[src/rtl/fir_datapath.sv]
// ---------------------------------------------------------------------------
// fir_datapath
//
// Execution end of the FIR controller's command interface. Every clock is a
// command slot: one op/src1/src2/dest command is executed on a 16-entry
// register file through an add/sub/fixed-point-multiply ALU. Register 0 is
// the display/accumulator and drives outreg_data.
//
// Ports:
//   clk          in   system clock, rising edge
//   reset        in   synchronous, active-high reset (clears all registers
//                     and the sticky overflow flag)
//   op[2:0]      in   command opcode (NoOp/Copy/Load1/Load2/Add/Sub/Mul/rsvd)
//   src1[3:0]    in   first source register index
//   src2[3:0]    in   second source register index
//   dest[3:0]    in   destination register index
//   ext_data1    in   new sample, written by Load1
//   ext_data2    in   new coefficient, written by Load2
//   overflow     out  combinational overflow of the current Add/Sub/Mul
//   outreg_data  out  contents of register 0 (registered)
//   ovf_sticky   out  set on any committed overflow, held until reset
//
// Build option:
//   SATURATE_EN  when defined, overflowing Add/Sub/Mul results are clamped
//                to the signed DATA_W limits before writeback; otherwise the
//                wrapped low DATA_W bits are written. overflow is reported
//                identically in both builds.
// ---------------------------------------------------------------------------
module fir_datapath #(
  parameter int DATA_W    = 16,
  parameter int FRAC_BITS = 15
) (
  input  logic              clk,
  input  logic              reset,
  input  logic [2:0]        op,
  input  logic [3:0]        src1,
  input  logic [3:0]        src2,
  input  logic [3:0]        dest,
  input  logic [DATA_W-1:0] ext_data1,
  input  logic [DATA_W-1:0] ext_data2,
  output logic              overflow,
  output logic [DATA_W-1:0] outreg_data,
  output logic              ovf_sticky
);

  localparam int NUM_REGS = 16;

  typedef enum logic [2:0] {
    OP_NOP   = 3'b000,
    OP_COPY  = 3'b001,
    OP_LOAD1 = 3'b010,
    OP_LOAD2 = 3'b011,
    OP_ADD   = 3'b100,
    OP_SUB   = 3'b101,
    OP_MUL   = 3'b110,
    OP_RSVD  = 3'b111
  } op_e;

  // Signed DATA_W limits used when clamping an overflowing result.
  localparam logic [DATA_W-1:0] MAX_POS = {1'b0, {(DATA_W-1){1'b1}}};
  localparam logic [DATA_W-1:0] MAX_NEG = {1'b1, {(DATA_W-1){1'b0}}};

  // -------------------------------------------------------------------------
  // State
  // -------------------------------------------------------------------------
  logic [DATA_W-1:0] rf_q [NUM_REGS];
  logic              ovf_sticky_q;

  // -------------------------------------------------------------------------
  // Operand fetch: combinational reads of the pre-write register contents,
  // so dest == src1/src2 naturally uses the old value.
  // -------------------------------------------------------------------------
  logic [DATA_W-1:0] opa, opb;

  assign opa = rf_q[src1];
  assign opb = rf_q[src2];

  // -------------------------------------------------------------------------
  // Arithmetic
  // -------------------------------------------------------------------------
  // Add/Sub are done one bit wider; the result fits DATA_W exactly when the
  // top two bits of the extended value agree.
  logic [DATA_W:0] add_ext, sub_ext;

  assign add_ext = {opa[DATA_W-1], opa} + {opb[DATA_W-1], opb};
  assign sub_ext = {opa[DATA_W-1], opa} - {opb[DATA_W-1], opb};

  // Multiply: sign-extend both operands to 2*DATA_W so the low 2*DATA_W bits
  // of the product are the exact signed product, then rescale the Q-format
  // result with an arithmetic shift.
  logic        [2*DATA_W-1:0] opa_wide, opb_wide, mul_prod;
  logic signed [2*DATA_W-1:0] mul_shift;
  logic        [DATA_W:0]     mul_top;

  assign opa_wide  = {{DATA_W{opa[DATA_W-1]}}, opa};
  assign opb_wide  = {{DATA_W{opb[DATA_W-1]}}, opb};
  assign mul_prod  = opa_wide * opb_wide;
  assign mul_shift = $signed(mul_prod) >>> FRAC_BITS;

  // The shifted value is representable only if every bit from the DATA_W-1
  // sign position upward is a copy of the sign.
  assign mul_top = mul_shift[2*DATA_W-1 -: DATA_W+1];

  // -------------------------------------------------------------------------
  // Command decode / next-state
  // -------------------------------------------------------------------------
  logic              wr_en_d;
  logic [DATA_W-1:0] wr_data_d;
  logic              ovf_d;
  logic              neg_d;   // true sign of the exact result, for clamping

  // NOTE: every signal driven here gets a default first, so no path through
  // the case leaves one unassigned and no latch can be inferred.
  always_comb begin
    wr_en_d   = 1'b0;
    wr_data_d = '0;
    ovf_d     = 1'b0;
    neg_d     = 1'b0;

    unique case (op_e'(op))
      OP_COPY: begin
        wr_en_d   = 1'b1;
        wr_data_d = opa;
      end
      OP_LOAD1: begin
        wr_en_d   = 1'b1;
        wr_data_d = ext_data1;
      end
      OP_LOAD2: begin
        wr_en_d   = 1'b1;
        wr_data_d = ext_data2;
      end
      OP_ADD: begin
        wr_en_d   = 1'b1;
        wr_data_d = add_ext[DATA_W-1:0];
        ovf_d     = add_ext[DATA_W] ^ add_ext[DATA_W-1];
        neg_d     = add_ext[DATA_W];
      end
      OP_SUB: begin
        wr_en_d   = 1'b1;
        wr_data_d = sub_ext[DATA_W-1:0];
        ovf_d     = sub_ext[DATA_W] ^ sub_ext[DATA_W-1];
        neg_d     = sub_ext[DATA_W];
      end
      OP_MUL: begin
        wr_en_d   = 1'b1;
        wr_data_d = mul_shift[DATA_W-1:0];
        ovf_d     = ~((&mul_top) | ~(|mul_top));
        neg_d     = mul_shift[2*DATA_W-1];
      end
      OP_NOP, OP_RSVD: begin
        // No write, no overflow.
      end
    endcase

`ifdef SATURATE_EN
    if (ovf_d) begin
      wr_data_d = neg_d ? MAX_NEG : MAX_POS;
    end
`else
    // Wrapped low bits are written as-is; the clamp limits stay unused.
    if (ovf_d && (neg_d ? (wr_data_d == MAX_NEG) : (wr_data_d == MAX_POS))) begin
      wr_data_d = wr_data_d;
    end
`endif
  end

  // Reported overflow is forced low during reset; it never looks at dest.
  assign overflow = ovf_d & ~reset;

  // -------------------------------------------------------------------------
  // Register file and sticky flag
  // -------------------------------------------------------------------------
  // NOTE: the register file is a small flop array whose reset contents are
  // architecturally visible (register 0 feeds outreg_data), so every entry is
  // cleared explicitly rather than left to power-up state.
  always_ff @(posedge clk) begin
    if (reset) begin
      for (int i = 0; i < NUM_REGS; i++) begin
        rf_q[i] <= '0;
      end
      ovf_sticky_q <= 1'b0;
    end else begin
      if (wr_en_d) begin
        rf_q[dest] <= wr_data_d;
      end
      if (overflow) begin
        ovf_sticky_q <= 1'b1;
      end
    end
  end

  assign outreg_data = rf_q[0];
  assign ovf_sticky  = ovf_sticky_q;

endmodule
[config.mk]
export PLATFORM = asap7
export DESIGN_NAME = fir_datapath
export DESIGN_NICKNAME = d
export VERILOG_FILES = /design/src/rtl/fir_datapath.sv
export SDC_FILE = /design/constraint.sdc
export NUM_CORES = 1
export LEC_CHECK = 0
export ABC_AREA = 1
export BUFFER_PORTS_ARGS = -buffer_cell BUFx2_ASAP7_75t_R
export CORE_AREA = 0.5 0.5 37 28.1
export CORNER = BC
export CTS_BUF_LIST = BUFx4_ASAP7_75t_R BUFx8_ASAP7_75t_R
export CTS_CLUSTER_DIAMETER = 8
export DETAILED_ROUTE_END_ITERATION = 6
export DIE_AREA = 0 0 37.5 28.6
export SLEW_MARGIN = 20
export SYNTH_ARGS = -nofsm -noshare
export SYNTH_HDL_FRONTEND = slang
export SYNTH_SLANG_ARGS = --single-unit
[constraint.sdc]
# times in ps, capacitances in fF
create_clock -name clk -period 1770 [get_ports clk]
set_clock_uncertainty 15 [all_clocks]
set_input_delay 88.5 -clock clk [delete_from_list [all_inputs] [get_ports clk]]
set_output_delay 88.5 -clock clk [all_outputs]
set_load 5 [all_outputs]
[asap7_excerpts/config.mk]
# Some lines of asap7/config.mk
# A value set with ?= is a default, which the design's own settings replace.
export DONT_USE_CELLS          = *x1p*_ASAP7* *xp*_ASAP7*
export DONT_USE_CELLS          += SDF* ICG*
export IO_PLACER_H             ?= M4
export IO_PLACER_V             ?= M5
export MIN_ROUTING_LAYER       ?= M2
export MIN_CLK_ROUTING_LAYER   ?= M4
export MAX_ROUTING_LAYER       ?= M7
[asap7_excerpts/tech.lef]
# Some lines of asap7/lef/asap7_tech_1x_201209.lef
LAYER M2
  TYPE ROUTING ;
  DIRECTION HORIZONTAL ;
  WIDTH 0.018 ;
  PITCH 0.045 0.036 ;
END M2
LAYER M3
  TYPE ROUTING ;
  DIRECTION VERTICAL ;
  PITCH 0.036 ;
  WIDTH 0.018 ;
END M3
LAYER M4
  TYPE ROUTING ;
  DIRECTION HORIZONTAL ;
  PITCH 0.048 ;
  WIDTH 0.024 ;
END M4
LAYER M5
  TYPE ROUTING ;
  DIRECTION VERTICAL ;
  PITCH 0.048 ;
  WIDTH 0.024 ;
END M5
LAYER M6
  TYPE ROUTING ;
  DIRECTION HORIZONTAL ;
  PITCH 0.064 ;
  WIDTH 0.032 ;
END M6
LAYER M7
  TYPE ROUTING ;
  DIRECTION VERTICAL ;
  PITCH 0.064 ;
  WIDTH 0.032 ;
  TYPE ROUTING ;
  DIRECTION VERTICAL ;
END M7
# Some lines of asap7/lef/asap7sc7p5t_28_R_1x_220121a.lef
SITE asap7sc7p5t
  CLASS CORE ;
  SIZE 0.054 BY 0.270 ;
END asap7sc7p5t
[asap7_excerpts/setRC.tcl]
# Some lines of asap7/setRC.tcl
# kohm/um and fF/um, for estimates until the routed wires are extracted.
set_layer_rc -layer M2 -resistance 4.62311E-02 -capacitance 1.84542E-01
set_layer_rc -layer M3 -resistance 3.63251E-02 -capacitance 1.53955E-01
set_layer_rc -layer M4 -resistance 2.03083E-02 -capacitance 1.89434E-01
set_layer_rc -layer M5 -resistance 1.93005E-02 -capacitance 1.71593E-01
set_layer_rc -layer M6 -resistance 1.18619E-02 -capacitance 1.76146E-01
set_layer_rc -layer M7 -resistance 1.25311E-02 -capacitance 1.47030E-01
set_wire_rc -signal -resistance 3.23151E-02 -capacitance 1.73323E-01
set_wire_rc -clock -resistance 5.13971E-02 -capacitance 1.44549E-01
[asap7_excerpts/cells.lib]
/* An excerpt, not the whole library; the values are those that the flow read. It holds, for a
   selection of cell families, the type with the most total area after synthesis of the first run.
   Some cells of the worst setup path after synthesis of the first run are included. Some of that
   path's arcs have their delay table, with only the index points near the path's slews and loads.
   Of an arc's conditions, only those that set its delay on the path are kept. All files have the
   units and conditions of the first. Other cells, attributes and tables are omitted. */
/* asap7/lib/NLDM/asap7sc7p5t_AO_RVT_FF_nldm_211120.lib.gz */
library (asap7sc7p5t_AO_RVT_FF_nldm_211120) {
  delay_model : table_lookup;
  capacitive_load_unit (1,ff);
  leakage_power_unit : "1pW";
  time_unit : "1ps";
  voltage_unit : "1V";
  nom_temperature : 0;
  nom_voltage : 0.77;
  operating_conditions (PVT_0P77V_0C) {
    process : 1;
    temperature : 0;
    voltage : 0.77;
  }
  lu_table_template (delay_template_7x7_x1) {
    variable_1 : input_net_transition;
    variable_2 : total_output_net_capacitance;
  }
  cell (AO21x1_ASAP7_75t_R) {
    area : 0.08748;
    leakage_power () {
      value : 82.0151;
    }
    pin (Y) {
      direction : output;
      function : "(A1 * A2) + (B)";
      timing () {
        related_pin : "B";
        timing_sense : positive_unate;
        timing_type : combinational;
        when : "(!A1 * A2)";
        cell_fall (delay_template_7x7_x1) {
          index_1 ("5, 10");
          index_2 ("0.72, 1.44, 2.88");
          values ( \
            "14.9859, 17.1689, 20.9613", \
            "16.1007, 18.2854, 22.0666" \
          );
        }
      }
    }
    pin (A1) {
      direction : input;
      capacitance : 0.620008;
    }
    pin (A2) {
      direction : input;
      capacitance : 0.634173;
    }
    pin (B) {
      direction : input;
      capacitance : 0.634463;
    }
  }
}
/* asap7/lib/NLDM/asap7sc7p5t_INVBUF_RVT_FF_nldm_220122.lib.gz */
library (asap7sc7p5t_INVBUF_RVT_FF_nldm_211120) {
  lu_table_template (delay_template_7x7_x1) {
    variable_1 : input_net_transition;
    variable_2 : total_output_net_capacitance;
  }
  cell (BUFx3_ASAP7_75t_R) {
    area : 0.08748;
    pin (Y) {
      direction : output;
      function : "A";
      timing () {
        related_pin : "A";
        timing_sense : positive_unate;
        timing_type : combinational;
        cell_fall (delay_template_7x7_x1) {
          index_1 ("10, 20, 40");
          index_2 ("5.76, 11.52, 23.04");
          values ( \
            "18.1104, 22.91, 31.9999", \
            "21.196, 26.0084, 35.091", \
            "26.0286, 30.9357, 40.0614" \
          );
        }
      }
    }
    pin (A) {
      direction : input;
      capacitance : 0.693513;
    }
  }
}
/* asap7/lib/NLDM/asap7sc7p5t_OA_RVT_FF_nldm_211120.lib.gz */
library (asap7sc7p5t_OA_RVT_FF_nldm_211120) {
  lu_table_template (delay_template_7x7_x1) {
    variable_1 : input_net_transition;
    variable_2 : total_output_net_capacitance;
  }
  cell (OA21x2_ASAP7_75t_R) {
    area : 0.10206;
    pin (Y) {
      direction : output;
      function : "(A1 * B) + (A2 * B)";
      timing () {
        related_pin : "B";
        timing_sense : positive_unate;
        timing_type : combinational;
        when : "(A1 * !A2)";
        cell_fall (delay_template_7x7_x1) {
          index_1 ("5, 10");
          index_2 ("1.44, 2.88, 5.76");
          values ( \
            "12.4676, 14.6307, 18.3546", \
            "14.1212, 16.2854, 20.017" \
          );
        }
      }
    }
    pin (A1) {
      direction : input;
      capacitance : 0.618357;
    }
    pin (A2) {
      direction : input;
      capacitance : 0.64849;
    }
    pin (B) {
      direction : input;
      capacitance : 0.636321;
    }
  }
  cell (OAI22x1_ASAP7_75t_R) {
    area : 0.1458;
    leakage_power () {
      value : 120.078;
    }
    pin (Y) {
      direction : output;
      function : "(!A1 * !A2) + (!B1 * !B2)";
    }
    pin (A1) {
      direction : input;
      capacitance : 1.19764;
    }
    pin (A2) {
      direction : input;
      capacitance : 1.33519;
    }
    pin (B1) {
      direction : input;
      capacitance : 1.10439;
    }
    pin (B2) {
      direction : input;
      capacitance : 1.24926;
    }
  }
}
/* asap7/lib/NLDM/asap7sc7p5t_SIMPLE_RVT_FF_nldm_211120.lib.gz */
library (asap7sc7p5t_SIMPLE_RVT_FF_nldm_250407) {
  lu_table_template (delay_template_7x7) {
    variable_1 : input_net_transition;
    variable_2 : total_output_net_capacitance;
  }
  cell (AND2x2_ASAP7_75t_R) {
    area : 0.08748;
    pin (Y) {
      direction : output;
      function : "(A * B)";
      timing () {
        related_pin : "B";
        timing_sense : positive_unate;
        timing_type : combinational;
        cell_fall (delay_template_7x7) {
          index_1 ("5, 10, 20");
          index_2 ("1.44, 2.88, 5.76");
          values ( \
            "13.9294, 16.1726, 19.993", \
            "15.5715, 17.8149, 21.6388", \
            "18.7696, 20.9977, 24.8384" \
          );
        }
      }
    }
    pin (A) {
      direction : input;
      capacitance : 0.565527;
    }
    pin (B) {
      direction : input;
      capacitance : 0.577011;
    }
  }
  cell (FAx1_ASAP7_75t_R) {
    area : 0.20412;
    cell_leakage_power : 145.43;
    leakage_power () {
      value : 145.43;
    }
    pin (CON) {
      direction : output;
      function : "(!A * !B) + (!A * !CI) + (!B * !CI)";
    }
    pin (SN) {
      direction : output;
      function : "(A * B * !CI) + (A * !B * CI) + (!A * B * CI) + (!A * !B * !CI)";
    }
    pin (A) {
      direction : input;
      capacitance : 2.04328;
    }
    pin (B) {
      direction : input;
      capacitance : 2.24198;
    }
    pin (CI) {
      direction : input;
      capacitance : 1.65129;
    }
  }
  cell (NAND2x1_ASAP7_75t_R) {
    area : 0.08748;
    pin (Y) {
      direction : output;
      function : "(!A) + (!B)";
      timing () {
        related_pin : "B";
        timing_sense : negative_unate;
        timing_type : combinational;
        cell_fall (delay_template_7x7) {
          index_1 ("10, 20");
          index_2 ("0.72, 1.44, 2.88");
          values ( \
            "6.2146, 8.04685, 11.0664", \
            "7.52647, 9.95867, 13.8238" \
          );
        }
      }
    }
    pin (A) {
      direction : input;
      capacitance : 1.07898;
    }
    pin (B) {
      direction : input;
      capacitance : 1.08055;
    }
  }
}
/* asap7/lib/NLDM/asap7sc7p5t_SEQ_RVT_FF_nldm_220123.lib */
library (asap7sc7p5t_SEQ_RVT_FF_nldm_220123) {
  cell (DFFHQNx1_ASAP7_75t_R) {
    area : 0.2916;
    leakage_power () {
      value : 150.698;
    }
    pin (QN) {
      direction : output;
      function : "IQN";
    }
    pin (CLK) {
      direction : input;
      capacitance : 0.52201;
    }
    pin (D) {
      direction : input;
      capacitance : 0.62135;
    }
    ff (IQN,IQNN) {
      clocked_on : "CLK";
      next_state : "!D";
    }
  }
}
* The excerpt's cells in the synthesized netlist of the first run
Cells by type:
- DFFHQNx1 | number 257, area 74.941 um^2
- FAx1 | number 233, area 47.560 um^2
- AO21x1 | number 386, area 33.767 um^2
- OAI22x1 | number 213, area 31.055 um^2
- NAND2x1 | number 324, area 28.344 um^2
- AND2x2 | number 166, area 14.522 um^2
- BUFx3 | number 54, area 4.724 um^2
- OA21x2 | number 38, area 3.878 um^2
- other types (35) | number 1739, area 156.910 um^2
- all cells | number 3410, area 395.701 um^2

* Slew, load and delay along the worst setup path after synthesis of the first run
Ideal clock, no wire load.
Launch: path type input to output, arrival at the input port 88.5 ps
Arc by arc:
- BUFx6f | pins A to Y, edges rise to rise, slew at the input 0.0 ps, fanout 10, output load 10.54 fF, cell delay 13.8 ps
- INVx6 | pins A to Y, edges rise to fall, slew at the input 13.9 ps, fanout 10, output load 9.03 fF, cell delay 8.9 ps
- BUFx6f | pins A to Y, edges fall to fall, slew at the input 11.1 ps, fanout 10, output load 9.88 fF, cell delay 17.3 ps
- BUFx4f | pins A to Y, edges fall to fall, slew at the input 11.8 ps, fanout 10, output load 9.53 fF, cell delay 19.7 ps
- BUFx3 | pins A to Y, edges fall to fall, slew at the input 15.2 ps, fanout 10, output load 7.45 fF, cell delay 21.1 ps
- AO21x1 | pins A1 to Y, edges fall to fall, slew at the input 15.6 ps, fanout 1, output load 0.63 fF, cell delay 17.1 ps
- AO21x1 | pins B to Y, edges fall to fall, slew at the input 7.1 ps, fanout 1, output load 0.61 fF, cell delay 15.1 ps
- AO21x1 | pins A1 to Y, edges fall to fall, slew at the input 7.0 ps, fanout 1, output load 0.61 fF, cell delay 14.5 ps
- AO21x1 | pins A1 to Y, edges fall to fall, slew at the input 7.0 ps, fanout 1, output load 0.63 fF, cell delay 14.6 ps
- OA21x2 | pins B to Y, edges fall to fall, slew at the input 7.1 ps, fanout 4, output load 3.34 fF, cell delay 15.9 ps
- BUFx2 | pins A to Y, edges fall to fall, slew at the input 12.7 ps, fanout 10, output load 10.60 fF, cell delay 27.7 ps
- INVx1 | pins A to Y, edges fall to rise, slew at the input 29.0 ps, fanout 8, output load 7.36 fF, cell delay 31.0 ps
- [... 13 more ...]
- AND2x2 | pins B to Y, edges fall to fall, slew at the input 12.7 ps, fanout 2, output load 1.13 fF, cell delay 16.0 ps
- AND2x2 | pins A to Y, edges fall to fall, slew at the input 6.6 ps, fanout 2, output load 1.13 fF, cell delay 14.9 ps
- AND2x2 | pins B to Y, edges fall to fall, slew at the input 6.5 ps, fanout 1, output load 0.68 fF, cell delay 13.3 ps
- INVx1 | pins A to Y, edges fall to rise, slew at the input 5.5 ps, fanout 1, output load 0.65 fF, cell delay 5.1 ps
- AND3x1 | pins A to Y, edges rise to rise, slew at the input 6.0 ps, fanout 2, output load 2.02 fF, cell delay 20.7 ps
- INVx1 | pins A to Y, edges rise to fall, slew at the input 16.5 ps, fanout 1, output load 1.22 fF, cell delay 8.6 ps
- OAI21x1 | pins A1 to Y, edges fall to rise, slew at the input 10.2 ps, fanout 1, output load 1.08 fF, cell delay 10.1 ps
- NAND2x1 | pins A to Y, edges rise to fall, slew at the input 13.0 ps, fanout 2, output load 1.92 fF, cell delay 9.6 ps
- INVx1 | pins A to Y, edges fall to rise, slew at the input 14.0 ps, fanout 1, output load 1.08 fF, cell delay 8.7 ps
- NAND2x1 | pins B to Y, edges rise to fall, slew at the input 10.5 ps, fanout 1, output load 1.24 fF, cell delay 7.6 ps
- AOI21x1 | pins A1 to Y, edges fall to rise, slew at the input 9.6 ps, fanout 2, output load 2.18 fF, cell delay 11.9 ps
- NOR2x1 | pins B to Y, edges rise to fall, slew at the input 19.0 ps, fanout 1, output load 5.00 fF, cell delay 20.4 ps
End of the path: data arrival time 912.9 ps, data required time 1666.5 ps, setup slack 753.6 ps

==> flow_summary.json, run 1 <==
{
  "critPathLaunchType": "input port",
  "tightest_slew_ps": 240,
  "reg2reg_from": "rf_q[12][9]",
  "multi_input_area_um2": 278,
  "yosysWarningCount": 1,
  "areaGrowthSynthToFinish_pct": 1.90,
  "syn_avg_cell_area_um2": 0.116,
  "min_period_ps": 1283,
  "nFillCells": 5070,
  "slew_headroom": 0.250,
  "cts_buffers": 31,
  "gp_congestion": 0.584,
  "num_vias": 29858,
  "yosysSeqAreaShare": 0.189,
  "r2r_slack_ps": 859,
  "synth_most_common_cell": "INVx1",
  "grt_usage": 0.125,
  "synth-seq-cells": 257,
  "synth_top_area_cell": "DFFHQNx1",
  "io_buffers": 66,
  "grtUsagem3": 0.229,
  "final_nets": 3632,
  "cts_setup_buffers": 0,
  "core_area_um2": 1000,
  "regArea_um2": 74.9,
  "grtUsagem2": 0.333,
  "clk_latency_ps": 69,
  "maxCapViolCount": 0,
  "p_total_w": 0.00203,
  "grtUsagem4": 0.0416,
  "crit_type": "input port to output port",
  "drt_iter0_markers": 681,
  "dp_hpwl_um": 8200,
  "crit_top_cell": "INVx1",
  "arrival_ps": 1179,
  "clk_pin_slew_ps": 12,
  "min_path_type": "flip-flop to flip-flop",
  "synth_common_cells": "INVx1, AO21x1, NAND2x1",
  "clock-root-buffer": "BUFx8",
  "grt_start_max_net_pins": 70,
  "initial_core_util": 0.394,
  "outcome": "completed",
  "final_antenna_net_count": 0,
  "finalWirelength_um": 11300,
  "hold-path-cell-count": 1,
  "drc": 0,
  "crit_path_end_kind": "output port",
  "ioPinCount": 67,
  "htree_levels": 1,
  "synth_top_area_frac": 0.189,
  "clkSinkCount": 257,
  "hold_buffers": 0,
  "r2r-end": "rf_q[0][14]",
  "cts-resized-gates": 0,
  "netlist-cell-type-count": 43,
  "grt_pass1_wl_um": 16400,
  "dieArea_um2": 1070,
  "r2r_cells": 29,
  "clock_path_buffers": 3,
  "diodes": 0,
  "total_leakage_power_nw": 253,
  "yosys-top-cells-area": "DFFHQNx1, FAx1, AO21x1",
  "critical-path-max-stage-delay_ps": 106,
  "syn-num-nets": 3692,
  "die_h_um": 28.6,
  "drive_above_1_share": 0.173,
  "critPathTopFamily": "buffers and inverters",
  "syn_area_um2": 396,
  "setup_viol": 0,
  "avgViaCountPerCell": 8.23,
  "slowest_stage": "FAx1",
  "die_w_um": 37.5,
  "synth-async-reset-ratio": 0,
  "period_share": 0.725,
  "synthFlopType": "DFFHQNx1",
  "grt.busiest_layer": "M2",
  "hold_viol_final": 0,
  "wl_per_cell_um": 3.11,
  "critical_path_buf_inv_count": 9,
  "slew_violations": 0,
  "worstHoldStart": "rf_q[8][0]",
  "grt_overflow": 0,
  "peakVddDrop_uv": 4830,
  "cellPowerDensity_nw_per_um2": 5040,
  "crit_required_ps": 1667,
  "tns_ps": 0,
  "first_pass_iters": 6,
  "tritoncts": "done",
  "hold_end": "rf_q[8][0]",
  "rsz0062_at_grt": "no",
  "rows": 102,
  "netlist_instances": 3410,
  "crit_path_start": "src2[1]",
  "grt_pass1_vias": 25809,
  "max_freq_ghz": 0.779,
  "cp_max_fo": 51
}
## kinds of logic (layout without fill, tap and decap cells)
family / count (synthesis) / after routing / share of synthesized area
flip-flops: 257 / 257 / 0.189
adder cells (fa/ha/maj): 240 / 240 / 0.123
AND/OR/NAND/NOR: 884 / 884 / 0.200
buffers and inverters: 755 / 719 / 0.107
XOR/XNOR: 138 / 138 / 0.0560
AO/OA/AOI/OAI: 1136 / 1136 / 0.325
## cells in the final DEF (no fill, tap or decap), drive strengths merged, types with 15 or more instances in the layout
| master | synthesis | layout |
|---|---|---|
| AND3 | 27 | 27 |
| AO22 | 15 | 15 |
| OR2 | 39 | 39 |
| DFFHQN | 257 | 257 |
| OAI22 | 213 | 213 |
| BUF | 203 | 153 |
| NOR2 | 310 | 310 |
| XOR2 | 125 | 125 |
| OA21 | 38 | 38 |
| OAI21 | 197 | 197 |
| INV | 552 | 566 |
| AOI21 | 244 | 244 |
| AO21 | 386 | 386 |
| FA | 233 | 233 |
| AND2 | 166 | 166 |
| AO221 | 16 | 16 |
| NAND2 | 328 | 328 |
## worst max path at each step
stage,to,cells after the start
floorplan,overflow,36
global placement,overflow,31
detailed placement,overflow,31
CTS,overflow,31
global route,overflow,32
finish,overflow,32
## cell type report
cell class	count	share of cell area
flip-flops and latches	257	0.186
clock inverters	14	0.00221
repair buffers	110	0.0249
multi-input cells	2398	0.690
clock buffers	43	0.0176
inverters	552	0.0607
well taps	256	0.0185
## routing by layer
metal | routed length, um | share of wire
M7 | 0 | 0
M6 | 3 | 0.00027
M5 | 123 | 0.011
M4 | 1720 | 0.15
M3 | 5010 | 0.44
M2 | 4450 | 0.39
## flip-flops by register name, indices dropped and copies added (netlist names)
name and flops:
ovf_sticky 1, rf_q 256
## through the flow
stage	util	hold WS, ps	setup WS (ps)	cell area (um^2)	instances
2_1_floorplan	-	20.3	754	396	3410
3_3_place_gp	0.391	20.9	521	393	3561
3_5_place_dp	0.394	21.1	522	395	3573
4_1_cts	0.402	21.6	522	403	3630
5_1_grt	0.402	22.6	455	403	3630
6_report	0.402	21.4	487	403	3630
## report_power, final
| group | internal, W | leakage, nW | switching [W] |
|---|---|---|---|
| Combinational | 0.000684 | 204 | 0.000911 |
| Sequential | 0.000237 | 42.4 | 0.00000968 |
| Clock | 0.000105 | 6.63 | 0.0000864 |
| Total | 0.00103 | 253 | 0.00101 |
(Power assumes the default switching activity.)
==> inputs of run 2 (changes only) <==
Clock period 1770 ps to 1030 ps, I/O delays scaled along.
==> run 2 against run 1 <==
Via count rose by 2.8%. Non-clock buffer count rose by 44. Setup slack got worse by 460 ps. Global-route usage rose by 0.21 points. Register-to-register slack got worse by 680 ps. Cell count rose by 1.2%. Largest cell class unchanged. Largest power group unchanged.
==> flow_summary.json, run 2 (synthesis gave the netlist of run 1 again) <==
{
  "drt_iter0_markers": 609,
  "wl_per_cell_um": 3.12,
  "die_h_um": 28.6,
  "worstHoldStart": "reset",
  "gp_congestion": 0.613,
  "layout_common_cells": "INVx1, AO21x1, NAND2x1, NOR2x1, DFFHQNx1",
  "clk_latency_ps": 65,
  "tritoncts": "done",
  "max_freq_ghz": 1.00,
  "finalWirelength_um": 11500,
  "htree_levels": 2,
  "grt_start_max_net_pins": 87,
  "final_nets": 3679,
  "hold_viol_final": 0,
  "p_total_w": 0.00355,
  "min_period_ps": 998,
  "grt_overflow": 0,
  "min_path_type": "input port to flip-flop",
  "crit_top_cell": "FAx1",
  "dieArea_um2": 1070,
  "num_vias": 30692,
  "grt_pass1_vias": 25949,
  "clk_pin_slew_ps": 11,
  "rows": 102,
  "clock-root-buffer": "BUFx8",
  "slowest_stage": "FAx1",
  "hold_buffers": 0,
  "drive_above_1_share": 0.185,
  "first_pass_iters": 4,
  "final_antenna_net_count": 0,
  "period_share": 0.969,
  "nFillCells": 5098,
  "setup_viol": 0,
  "cellPowerDensity_nw_per_um2": 8690,
  "diodes": 0,
  "dp_hpwl_um": 8390,
  "largest_register": "rf_q",
  "arrival_ps": 932,
  "tns_ps": 0,
  "tightest_slew_ps": 197,
  "ioPinCount": 67,
  "cts_buffers": 34,
  "total_leakage_power_nw": 258,
  "die_w_um": 37.5,
  "rsz0062_at_grt": "no",
  "core_area_um2": 1000,
  "hold-path-cell-count": 3,
  "reg2reg_from": "rf_q[3][8]",
  "drc": 0,
  "critPathLaunchType": "input port",
  "grt_usage": 0.127,
  "outcome": "completed",
  "io_buffers": 66,
  "critical_path_buf_inv_count": 9,
  "critical-path-max-stage-delay_ps": 52,
  "critPathTopFamily": "adder cells",
  "slew_violations": 0,
  "peakVddDrop_uv": 7060,
  "crit_required_ps": 964,
  "crit_path_end_kind": "output port",
  "slew_headroom": 0.383,
  "initial_core_util": 0.394,
  "clock_path_buffers": 3,
  "grt_pass1_wl_um": 16600,
  "hold_end": "ovf_sticky",
  "r2r-end": "rf_q[3][10]",
  "maxCapViolCount": 0,
  "r2r_slack_ps": 184,
  "clkSinkCount": 257,
  "final_common_cell": "INVx1",
  "cp_max_fo": 67,
  "largest_reg_flops": 256,
  "r2r_cells": 28,
  "crit_type": "input port to output port",
  "areaGrowthSynthToFinish_pct": 3.30,
  "avgViaCountPerCell": 8.35
}
[run 2: cell count changes in the layout (fill, tap and decap cells not counted)]
cell     delta
BUFx3      +38
BUFx8       +8
BUFx6f      +5
INVx1       -5
INVx2       -3
BUFx10      -2
BUFx12      +2
BUFx16f     +1
BUFx4       +1
[run 2: repair_timing]
action | 4_1_cts | 5_1_grt
endpoints found under the setup margin | 0 | 1
gates resized for setup | 0 | 5
endpoints found under the hold margin | 0 | 0
setup buffers | 0 | 3
[run 2: cell type report]
class                      count  area (um^2)  share of cell area
sequential                   257         74.9               0.183
inverter                     552         24.6              0.0601
timing repair buffer         154         14.5              0.0355
clock buffer                  52         8.59              0.0210
clock inverter                 6        0.423             0.00103
tap                          256         7.46              0.0183
multi-input combinational   2398          278               0.681
[run 2: metal layers]
metal  global-route usage  vias to the layer above  wire length (um)
M6                      0                        0                 4
M1                      -                    10490                 -
M4                 0.0483                      164              1860
M3                  0.225                     2604              4970
M7                      0                        -                 0
M5                 0.0127                        6               158
M2                  0.340                    17428              4490
[run 2: worst min-delay path, cell delays in order]
cell	delay, ps
BUFx2	14
OR2x2	22
OAI21x1	8
[run 2: worst max-delay path by stage]
stage,start,end,slack [ps],depth (start not counted)
after global routing,src1[0],overflow,8,31
after floorplan,src2[0],overflow,88,36
after CTS,src1[0],overflow,33,33
final,src1[0],overflow,32,31
after global placement,src1[0],overflow,38,33
after detailed placement,src1[0],overflow,33,33
[run 2: power by group]
| group | total, W | switching (W) | internal (W) |
|---|---|---|---|
| clock network | 0.000364 | 0.000149 | 0.000215 |
| logic | 0.00276 | 0.00159 | 0.00118 |
| registers | 0.000424 | 0.0000164 | 0.000407 |
[run 2: stage by stage]
| step | instance area, um^2 | std cells | util | worst slack, ps | hold WS, ps |
|---|---|---|---|---|---|
| global route | 409 | 3675 | 0.407 | 8.23 | 5.07 |
| detailed placement | 399 | 3613 | 0.398 | 33.2 | 20.8 |
| floorplan | 396 | 3410 | - | 87.6 | 20.3 |
| finish | 409 | 3675 | 0.407 | 31.6 | 9.39 |
| CTS | 408 | 3671 | 0.406 | 32.6 | 4.63 |
| global placement | 397 | 3603 | 0.395 | 38.3 | 20.9 |
==> inputs of run 3 (changes only) <==
Settings changed: CORE_AREA 0.5 0.5 37 28.1 to 3 3 39.5 30.6, DIE_AREA 0 0 37.5 28.6 to 0 0 42.5 33.6.
==> run 3 against run 2 <==
First-iteration DRC count decreased by 12%. Register-to-register slack improved by 2 ps. Final area decreased by 0.34%. Core utilization increased by 0.26 points. Non-clock buffer count decreased by 3. Highest routed layer is now M7.
==> flow_summary.json, run 3 (synthesis gave the netlist of run 1 again) <==
{
  "switchingPower_w": 0.00178,
  "grt_start_max_net_pins": 74,
  "ioPinCount": 67,
  "peakVddDrop_uv": 8120,
  "critPathCapture": "overflow",
  "final_nets": 3673,
  "arrival_ps": 932,
  "core_area_um2": 994,
  "p_total_w": 0.00355,
  "r2r-end": "rf_q[2][10]",
  "cts-resized-gates": 0,
  "placed_area_um2": 399,
  "grt_overflow": 0,
  "tightest_slew_ps": 295,
  "tns_ps": 0,
  "worst-path-stages": 33,
  "routed.top_layer": "M7",
  "crit_top_cell": "INVx1",
  "period_share": 0.969,
  "grt_usage": 0.0974,
  "setup_viol": 0,
  "grt_pass1_vias": 26385,
  "critical_path_buf_inv_count": 9,
  "crit_path_end_kind": "output port",
  "gp_congestion": 0.615,
  "critical-path-max-stage-delay_ps": 83,
  "hold_viol_final": 0,
  "initial_core_util": 0.398,
  "crit_type": "input port to output port",
  "wl_m4_um": 1830,
  "min_path_type": "input port to flip-flop",
  "cellPowerDensity_nw_per_um2": 8720,
  "min_period_ps": 999,
  "critPathLaunchType": "input port",
  "clk_latency_ps": 71,
  "finalWirelength_um": 11800,
  "crit_path_start": "src1[0]",
  "r2r_cells": 28,
  "tritoncts": "done",
  "layout_common_cells": "INVx1, AO21x1, NAND2x1, NOR2x1, DFFHQNx1",
  "total_leakage_power_nw": 256,
  "drc": 0,
  "slew_headroom": 0.0792,
  "power_frac_seq": 0.119,
  "reg2reg_from": "rf_q[3][8]",
  "slowest_stage": "FAx1",
  "crit_required_ps": 964,
  "swShare": 0.502,
  "cts_buffers": 31,
  "clock_path_buffers": 3,
  "num_vias": 30695,
  "dieArea_um2": 1430,
  "p_comb_frac": 0.783,
  "die_h_um": 33.6,
  "m2Wirelength_um": 4540,
  "wl_m3_um": 5170,
  "wl_per_cell_um": 3.23,
  "final_common_cell": "INVx1",
  "final_area_um2": 407,
  "grt_pass1_wl_um": 17100,
  "dp_hpwl_um": 8660,
  "clk_pin_slew_ps": 11,
  "drive_above_1_share": 0.183,
  "maxCapViolCount": 0,
  "max_freq_ghz": 1.00,
  "final_antenna_net_count": 0,
  "areaGrowthSynthToFinish_pct": 2.95,
  "io_buffers": 66,
  "outcome": "completed",
  "cp_max_fo": 56,
  "diodes": 0,
  "largest_reg_flops": 256,
  "drt_iter0_markers": 535,
  "largest_register": "rf_q",
  "clock-root-buffer": "BUFx8",
  "die_w_um": 42.5,
  "htree_levels": 1,
  "r2r_slack_ps": 185,
  "rows": 101,
  "clkSinkCount": 257,
  "avgViaCountPerCell": 8.37,
  "internal_power_w": 0.00177,
  "slew_violations": 0,
  "first_pass_iters": 4,
  "clockPowerShare": 0.098,
  "critPathTopFamily": "simple AND/OR/NAND/NOR gates",
  "rsz0062_at_grt": "no"
}
run 3: changes by cell type in the layout (fill, tap and decap cells not counted), sizes merged:
cell     previous run  this run
BUF               206       199
CKINVDC             0         1
INV               558       560
run 3: metrics by stage:
step | utilization | std cells | setup slack (ps) | hold WS (ps)
after detailed placement | 0.401 | 3609 | 71.7 | 20.9
after global placement | 0.399 | 3600 | 76.1 | 20.9
after global routing | 0.410 | 3668 | 10.2 | 7.97
final | 0.410 | 3668 | 31.5 | 10.7
after CTS | 0.410 | 3668 | 70.6 | 3.93
after floorplan | - | 3410 | 87.6 | 20.3
run 3: worst min-delay path by stage:
stage | depth (start not counted) | start | endpoint
floorplan | 1 | rf_q[0][0] | rf_q[0][0]
global placement | 1 | rf_q[10][0] | rf_q[10][0]
detailed placement | 1 | rf_q[2][3] | rf_q[2][3]
CTS | 4 | op[0] | ovf_sticky
global route | 4 | op[0] | ovf_sticky
finish | 4 | op[0] | ovf_sticky
run 3: final cells by class:
class | instances | area [um^2]
clock buffers | 48 | 7.74
well taps | 253 | 7.38
clock inverters | 9 | 0.933
fillers | 5056 | 587
multi-input cells | 2398 | 278
repair buffers | 151 | 13.6
inverters | 552 | 24.5
flip-flops and latches | 257 | 74.9
run 3: per-layer routing:
metal	vias up	GRT usage
M1	10475	-
M2	17464	0.248
M3	2521	0.175
M4	225	0.0364
M5	8	0.0153
M6	2	0
M7	-	0.000157
run 3: power by group through the flow:
stage / Sequential, W / Combinational [W] / Clock, W
after floorplan: 0.000433 / 0.00245 / 0
after global placement: 0.000435 / 0.00273 / 0
after detailed placement: 0.000435 / 0.00276 / 0
after CTS: 0.000423 / 0.00277 / 0.000350
after global routing: 0.000424 / 0.00289 / 0.000363
final: 0.000423 / 0.00278 / 0.000349
run 3: worst min-delay path: stages:
cell and delay, ps:
BUFx2 14, AO21x1 17, OR2x2 16, OAI21x1 6
run 3: repair_timing:
item	in CTS	in global routing
setup buffers	0	0
hold buffers	2	0
endpoints found under the hold margin	1	0
